`config.mk`:
```
export PLATFORM = ihp-sg13g2
export DESIGN_NAME = uart_tx_arbiter
export DESIGN_NICKNAME = d
export VERILOG_FILES = /design/src/rtl/uart_tx_arbiter.sv
export SDC_FILE = /design/constraint.sdc
export NUM_CORES = 1
export LEC_CHECK = 0
export ABC_AREA = 1
export BUFFER_PORTS_ARGS = -buffer_cell sg13g2_buf_2
export CORE_MARGIN = 20
export CORE_UTILIZATION = 25
export CTS_CLUSTER_SIZE = 8
export DETAILED_ROUTE_END_ITERATION = 8
export GPL_TIMING_DRIVEN = 0
export SYNTH_ARGS = -nofsm -noshare
export SYNTH_HDL_FRONTEND = slang
export SYNTH_SLANG_ARGS = --single-unit
```
`constraint.sdc`:
```
create_clock -name clk -period 4.3 [get_ports clk]
set_clock_uncertainty 0.05 [all_clocks]
set_input_delay 0.86 -clock clk [delete_from_list [all_inputs] [get_ports clk]]
set_output_delay 0.86 -clock clk [all_outputs]
set_load 0.02 [all_outputs]
```
`src/rtl/uart_tx_arbiter.sv`:
```
// Round-robin arbiter sharing one UART transmitter hold register among NUM_REQ byte sources,
// with optional packet locking and a txrdy acknowledge timeout.
module uart_tx_arbiter #(
  parameter int NUM_REQ     = 4,
  parameter int IDX_W       = 2,
  parameter bit LOCK_EN     = 1'b1,
  parameter int ACK_TIMEOUT = 16
) (
  input  logic                 clk,
  input  logic                 aresetn,
  input  logic [NUM_REQ-1:0]   req_valid,
  input  logic [8*NUM_REQ-1:0] req_data,
  input  logic [NUM_REQ-1:0]   req_last,
  output logic [NUM_REQ-1:0]   req_ready,
  input  logic                 txrdy,
  output logic [7:0]           tx_data,
  output logic                 tx_load,
  output logic [IDX_W-1:0]     grant_idx,
  output logic                 locked,
  output logic                 busy,
  output logic                 err_timeout
);

  localparam int CNT_W = $clog2(ACK_TIMEOUT + 1);

  typedef enum logic [1:0] {ARB, LOAD, ACK_WAIT, DRAIN} state_e;

  state_e           state_q, state_d;
  logic [IDX_W-1:0] ptr_q, ptr_d;
  logic [IDX_W-1:0] grant_idx_q, grant_idx_d;
  logic [7:0]       tx_data_q, tx_data_d;
  logic             tx_load_q, tx_load_d;
  logic             locked_q, locked_d;
  logic             err_q, err_d;
  logic [CNT_W-1:0] cnt_q, cnt_d;

  logic             win_vld;
  logic [IDX_W-1:0] win_idx;
  logic [7:0]       win_data;
  logic             win_last;

  // While locked only the owner may win; otherwise search from ptr+1 upwards.
  always_comb begin
    win_vld = 1'b0;
    win_idx = '0;
    if (locked_q) begin
      if (req_valid[grant_idx_q]) begin
        win_vld = 1'b1;
        win_idx = grant_idx_q;
      end
    end else begin
      for (int k = 1; k <= NUM_REQ; k++) begin
        if (!win_vld && req_valid[(int'(ptr_q) + k) % NUM_REQ]) begin
          win_vld = 1'b1;
          win_idx = IDX_W'((int'(ptr_q) + k) % NUM_REQ);
        end
      end
    end
    win_data = req_data[8*win_idx +: 8];
    win_last = req_last[win_idx];
  end

  always_comb begin
    // NOTE: every output of this block gets a default first, so no path can infer a latch.
    state_d     = state_q;
    ptr_d       = ptr_q;
    grant_idx_d = grant_idx_q;
    tx_data_d   = tx_data_q;
    locked_d    = locked_q;
    cnt_d       = cnt_q;
    tx_load_d   = 1'b0;
    err_d       = 1'b0;
    req_ready   = '0;

    case (state_q)
      ARB: begin
        if (txrdy && win_vld) begin
          req_ready[win_idx] = 1'b1;
          tx_data_d          = win_data;
          grant_idx_d        = win_idx;
          ptr_d              = win_idx;
          locked_d           = LOCK_EN & ~win_last;
          tx_load_d          = 1'b1;
          state_d            = LOAD;
        end
      end
      LOAD: begin
        cnt_d   = '0;
        state_d = ACK_WAIT;
      end
      ACK_WAIT: begin
        if (!txrdy) begin
          state_d = DRAIN;
        end else if (cnt_q == CNT_W'(ACK_TIMEOUT - 1)) begin
          // Transmitter never took the byte: drop it but keep any packet lock.
          err_d   = 1'b1;
          state_d = ARB;
        end else begin
          cnt_d = cnt_q + 1'b1;
        end
      end
      DRAIN: begin
        if (txrdy) state_d = ARB;
      end
      default: state_d = ARB;
    endcase
  end

  // NOTE: state flops use non-blocking assignments so every flop samples pre-edge values.
  always_ff @(posedge clk or negedge aresetn) begin
    if (!aresetn) begin
      state_q     <= ARB;
      ptr_q       <= IDX_W'(NUM_REQ - 1);
      grant_idx_q <= '0;
      tx_data_q   <= '0;
      tx_load_q   <= 1'b0;
      locked_q    <= 1'b0;
      err_q       <= 1'b0;
      cnt_q       <= '0;
    end else begin
      state_q     <= state_d;
      ptr_q       <= ptr_d;
      grant_idx_q <= grant_idx_d;
      tx_data_q   <= tx_data_d;
      tx_load_q   <= tx_load_d;
      locked_q    <= locked_d;
      err_q       <= err_d;
      cnt_q       <= cnt_d;
    end
  end

  assign tx_data     = tx_data_q;
  assign tx_load     = tx_load_q;
  assign grant_idx   = grant_idx_q;
  assign locked      = locked_q;
  assign err_timeout = err_q;
  assign busy        = (state_q != ARB);

endmodule

```
### Word-level counts from Yosys, hierarchy flattened

Index checks and enable logic that the tools add are counted.

| cells by class | value |
|---|---|
| magnitude comparators | 7 |
| eq/ne operators | 9 |
| add/subtract/negate cells | 5 |
| shift-type cells | 1 |
| bitwise operators | 5 |
| reductions and logical operators | 18 |
| mux-type cells | 48 |

Operators with widths:

| operator | number |
|---|---|
| $shiftx A32 B6 Y8 | 1 |
| $mux W1 | 25 |
| $mux W2 | 10 |
| $lt A3 B4 Y1 const B | 4 |
| $bmux W1 S2 | 6 |
| $mux W5 | 2 |
| $pmux W5 S2 | 1 |
| $mux W4 | 2 |
| $ne A2 B2 Y1 const B | 4 |
| $pmux W2 S4 | 1 |
| $reduce_or A2 Y1 | 4 |
| $lt A2 B3 Y1 const B | 2 |
| $reduce_and A3 Y1 | 2 |
| $add A5 B1 Y5 const B | 1 |
| $eq A5 B4 Y1 const B | 1 |
| $logic_and A1 B1 Y1 | 5 |
| $add A2 B1 Y2 const B | 2 |
| $add A2 B2 Y2 const B | 2 |
| $and A1 B1 Y1 const A | 4 |
| $eq A2 B2 Y1 const B | 2 |
| $reduce_bool A2 Y1 | 2 |
| $logic_not A1 Y1 | 3 |
| $ne A3 B3 Y1 const B | 1 |
| $demux W1 S2 | 1 |
| other kinds (5) | 5 |

| word-level totals | value |
|---|---|
| bits in registers | 22 |
| bits of input ports | 43 |
| output and inout bits | 18 |
| word-level logic and storage cells | 101 |

### Longest topological paths before layout

| logic depth | value |
|---|---|
| word-level depth | 26 |
| depth in mapped cells | 16 |
| depth with buffers taken out | 15 |

### Least setup slack after synthesis

No wires, ideal clock.

| path | value |
|---|---|
| kind | input to output |
| start point | input req_valid[2] |
| end point | output req_ready[0] |
| data required time | 3.390 ns |
| setup slack | 1.560 ns |
| cell stages on the path | 11 |
| data arrival time | 1.830 ns |
| path buffers | 2 |
| cell sequence | nand2_1 nand2_1 nor2_2 a21oi_1 nand2b_1 nand2_1 nor2_2 inv_4 buf_4 buf_4 nor3_1 |

| on the way | value |
|---|---|
| cells in the longest elaborated chain, start to end | 23 |
| elaborated cells on any way between the ends | 43 |
| classes of those cells | 2 x order compare; 33 x mux; 8 x reduce/logical |

Ends and longest elaborated chain:

| what | RTL line | text |
|---|---|---|
| start, declared | 11 | `input logic [NUM_REQ-1:0] req_valid,` |
| $bmux W1 S2 | 53 | `if (!win_vld && req_valid[(int'(ptr_q) + k) % NUM_REQ]) begin` |
| $mux W1 (implied by the code) (2 in series) | 53 |  |
| $mux W1 | 53 |  |
| $mux W1 | 46 | `if (locked_q) begin` |
| $logic_not A1 Y1 | 53 |  |
| $logic_and A1 B1 Y1 | 53 |  |
| $mux W1 | 53 |  |
| $mux W1 | 46 |  |
| (+6 left out) | -- |  |
| $mux W2 | 53 |  |
| $mux W2 | 46 |  |
| $lt A2 B3 Y1 (implied by the code) / $ge A2 B1 Y1 (equally long branches) | 78 | `req_ready[win_idx] = 1'b1;` |
| $logic_and A1 B1 Y1 (implied by the code) | 78 |  |
| $mux W1 (implied by the code) | 78 |  |
| $demux W1 S2 | 78 |  |
| $mux W4 * | 77 | `if (txrdy && win_vld) begin` |
| $mux W4 * | 75 | `case (state_q)` |
| end, declared | 14 | `output logic [NUM_REQ-1:0] req_ready,` |

Mark *: on every way between the ends. The rest lies on a longest branch, timed or not. The select of a mux whose other input is x is not followed.

### Worst setup path in the final report

| path | value |
|---|---|
| start point | input req_valid[2] |
| end point | output req_ready[1] |

Same word-level chain as after synthesis.

==> results <==
- The library cells used most frequently in the layout, excluding fill and tap cells, are sg13g2_buf_2 (60), sg13g2_nand2_1 (48), sg13g2_nor2_1 (37).
- The count of unique library cells instantiated by Yosys is 24.
- The via count is 1689.
- The height of the die is 148.1 um.
- The transition time at the pin with the least slew margin is 0.3340 ns.
- The number of global-route vias before repair was 1786.
- The headroom to the max-slew limit is 86.68%.
- The sequential cell area is 1078 um2.
- The count of fill cells added during filler insertion is 766.
- The count of nets left with antenna violations after detail routing is 0.
- Entering global routing, the biggest net connects 9 pins.
- The DRC violation count after routing is 0.
- After technology mapping, the gate count stands at 237.
- Relative to the synthesized area, the layout overhead comes to 24.22%.
- The category of the worst setup path launch point is an input pin.
- The initial antenna violation count came to 0.
- The share of synthesized area occupied by flip-flops and latches is 36.89%.
- The overall global routing resource usage is 4.756%.
- Setup repair after global routing left no endpoint under its margin.
- Combinational logic is responsible for 56.4% of the overall power.
- In this run the number of cells on the critical path is 15.
- The share of the cycle needed by the critical path after routing is 76.71%.
- After clock tree synthesis, the flow added hold-fix buffers numbering 0.
- The internal power is 707.5 uW.
- The clock transition at the register clock pins on the worst setup and hold paths after CTS is 0.04 ns.
- The area taken by multi-input logic gates is 1617 um2.
- Counting stages on the worst path, the most repeated cell is sg13g2_nand2_1.
- Global routing used 0% of the available Metal4 tracks.
- The setup path with the least slack is of type in2out.
- The number of buffers and inverters on the critical path is 7.
- For the worst-skew pair, the clock arrives at the later sink with an insertion delay of 0.19 ns.
- Cells with a size suffix above 1 make up 26.35% of the layout.
- The delay contributed by the slowest stage of the critical path is 0.15 ns.
- The required time reported for the critical path endpoint is 3.39 ns.
- The sum of routed wire length over all layers is 7415 um.
- The first-pass GRT wire length is 11480 um.
- The busiest layer in global routing is Metal2.
- Across the VDD grid, the largest voltage drop is 11810 uV.
- The worst register-to-register path ends at grant_idx[1]$_DFFE_PN0P_.
- The aggregate negative setup slack is 0 ns.
- The path class of the tightest hold or removal check is reg2reg.
- The flow inserted 0 tap cells.
- The flow ran to the end, and the final reports show no timing, DRC or antenna violations.
- The number of buffers added on ports is 60.
- The Metal2 usage is 10.13%.
- TritonCTS built the clock tree.
- The final net count is 358.
- The detailed placement HPWL is 6291 um.
- The final cell area excluding filler cells is 3629 um2.
- The most common cell after layout, fill and taps aside is sg13g2_buf_2.
- The worst setup path startpoint is req_valid[2].
- The pre-antenna-repair detailed-routing pass consisted of 4 iterations.
- The number of max-fanout violations in the final report is 0.
- The max-slew violation count came to 0.
- The die is 148.1 um wide.
- In this run, the number of DRC markers left after iteration 0 of detailed routing was 63.
- The total number of clock tree sinks is 22.
- At the end of routability-driven placement, the weighted congestion stood at 0.5825.
- Of all nets on the critical path, the largest fanout is 8.
- The power spent charging and discharging nets is 481.9 uW.
- The tool flagged a number of max-cap violations equal to 0.
- Sequential cells burn 36.1% of the power.
- The per-cell routed wire length is 23.54 um.
- The setup slack on the worst flop-to-flop path is 2.07 ns.
- The leakage power total is 0.4706 uW.
- The most critical setup path has its endpoint at req_ready[1].
- Total power for the finished layout comes to 1190 uW.
- Cells fill 33.07% of the core in the end.
- Each instance of the synthesized netlist takes up on average 12.33 um2.
- The floorplan step defined a die boundary enclosing 21930 um2.
- The area of the core is 10970 um2.
- Summed over all layers, the global routing overflow is 0.
- The beginning of the worst register-to-register path is ptr_q[0]$_DFFE_PN1P_.
- For this configuration, the core starts out at a cell density of 26.62%.
- For this run, the number of Yosys warnings is 1.
- The clock root buffer master is sg13g2_buf_4.
- Among all stages on the critical path, the largest delay is contributed by sg13g2_nor2_2.
- Global routing consumed, on the Metal3 layer, 8.977% of the routing resources.
- The post-CTS setup-driven buffer insertion count is 0.
- The final hold violation count is 0.
- Setup violations remaining at the end of the flow were counted as 0.
- The TritonCTS buffer count is 5.
- The clock network power share is 7.6%.
- Pin placement for this block handled 61 I/O pins.
- Of the total power, the share spent switching nets is 40.50%.
- Dividing the detail-routed via count by the number of cells gives 5.362.
- The kind of cell with the highest combined delay along the critical path is buffers and inverters.
- After synthesis the cells add up to 2921 um2.
- The routed design could run at a clock period as short as 3.299 ns.
- Power spread over the standard cell area amounts to 327.9 nW/um2.
- Synthesis produced a netlist with a net count of 280.
- The worst setup path is captured at an output pin.
- The maximum clock frequency is 0.3032 GHz.
- The level count of the clock H-tree is 2.
- Once the clock tree was built, the resizer swapped 0 gates to a different size.
- After detailed placement, the total cell area comes to 3545 um2.
- Data on the critical path arrives at its endpoint at 2.39 ns.
- The signal on the critical path passes through buf_2 -> nand2_1 -> nand2_1 -> nor2_2 -> a21oi_1 -> nand2b_1 -> nand2_1 -> nor2_2 -> inv_4 -> buf_4 -> buf_1 -> buf_4 -> buf_1 -> nor3_1 -> buf_2.
- Measured in cells, the most critical reg-to-reg path has a length of 17.
- The number of buffers on the longest clock path is 2.
- The number of rows created at floorplan is 27.
- The number of register bits inferred by synthesis is 22.
- The repair_antennas step left the layout with diodes totalling 0.
cell families (layout without fill, tap and decap cells):
logic type                after synthesis  count (layout)  synth area share, %
buffers and inverters                  25             103                7.764
xor gates and xnor gates                2               2               0.9938
and+or+nand+nor                       165             165                46.96
DFF                                    22              22                36.89
AOI/OAI and AO/OA                      23              23                7.391
through the flow:
| step | hold slack, ns | cells | setup slack (ns) |
|---|---|---|---|
| 2_1_floorplan | 0.1999 | 237 | 1.560 |
| 3_3_place_gp | 0.2203 | 297 | 1.303 |
| 3_5_place_dp | 0.2196 | 308 | 0.9708 |
| 4_1_cts | 0.2325 | 315 | 0.9663 |
| 5_1_grt | 0.2497 | 315 | 0.8292 |
| 6_report | 0.2324 | 315 | 1.001 |
worst min-delay path by stage:
stage                                       end  cells past startpoint                 start  slack (ns)
after global routing      err_timeout$_DFF_PN0_                      1  cnt_q[4]$_DFFE_PN0P_        0.25
after global placement    err_timeout$_DFF_PN0_                      1  cnt_q[4]$_DFFE_PN0P_        0.22
after floorplan           err_timeout$_DFF_PN0_                      1  cnt_q[4]$_DFFE_PN0P_        0.20
final                     err_timeout$_DFF_PN0_                      1  cnt_q[4]$_DFFE_PN0P_        0.23
after detailed placement  err_timeout$_DFF_PN0_                      1  cnt_q[4]$_DFFE_PN0P_        0.22
after CTS                 err_timeout$_DFF_PN0_                      1  cnt_q[4]$_DFFE_PN0P_        0.23
layout make-up:
| type | instances | area share, % |
|---|---|---|
| multi-input combinational | 190 | 44.55 |
| sequential | 22 | 29.70 |
| timing repair buffer | 71 | 17.20 |
| inverter | 19 | 3.350 |
| buffer | 6 | 2.900 |
| clock buffer | 5 | 2.000 |
| clock inverter | 2 | 0.3000 |
worst reg2reg max path, delay by kind of cell (launching register included):
kind | cells | stage delay, ns
simple gates | 6 | 0.50
flops | 1 | 0.19
buf+inv | 9 | 1.15
compound gates | 2 | 0.23
registers in the layout (all words and copies together) (netlist names):
| name | count |
|---|---|
| tx_data | 8 |
| cnt_q | 5 |
| grant_idx | 2 |
| state_q | 2 |
| tx_load | 1 |
| ptr_q | 2 |
| locked | 1 |
| err_timeout | 1 |
per-layer routing:
layer   up-vias  wire length, um  part of all wire (%)
Metal1      933                -                     -
Metal2      747             3448                    47
Metal3        9             3887                    52
Metal4        0               79                   1.1
Metal5        -                0                     0
synth_stat cells:
library cell / count / area, um2
sg13g2_nand3b_1: 1 / 12.70
sg13g2_nor2_2: 5 / 54.43
sg13g2_nor3_1: 4 / 36.29
sg13g2_inv_8: 1 / 18.14
sg13g2_xnor2_1: 1 / 14.52
sg13g2_and2_1: 1 / 9.072
sg13g2_o21ai_1: 5 / 45.36
sg13g2_nand3_1: 31 / 281.2
sg13g2_inv_1: 17 / 92.53
sg13g2_buf_8: 2 / 47.17
sg13g2_nand2_2: 4 / 43.55
sg13g2_nand2_1: 48 / 348.4
sg13g2_buf_4: 4 / 58.06
sg13g2_xor2_1: 1 / 14.52
sg13g2_nor4_1: 1 / 10.89
sg13g2_nor2_1: 37 / 268.5
sg13g2_nand4_1: 2 / 21.77
sg13g2_dfrbpq_1: 22 / 1078
sg13g2_nand2b_1: 8 / 72.58
sg13g2_a21oi_1: 16 / 145.2
sg13g2_inv_4: 1 / 10.89
sg13g2_nor2b_1: 22 / 199.6
sg13g2_a21o_1: 2 / 25.40
sg13g2_nor2b_2: 1 / 12.70
power groups by stage:
stage,clock network (uW),registers [uW],logic (uW)
finish,90.0,429,671
detailed placement,0,432,674
floorplan,0,454,442
global placement,0,432,637
global route,99.6,435,752
CTS,92.9,429,677
(Power assumes the default switching activity.)
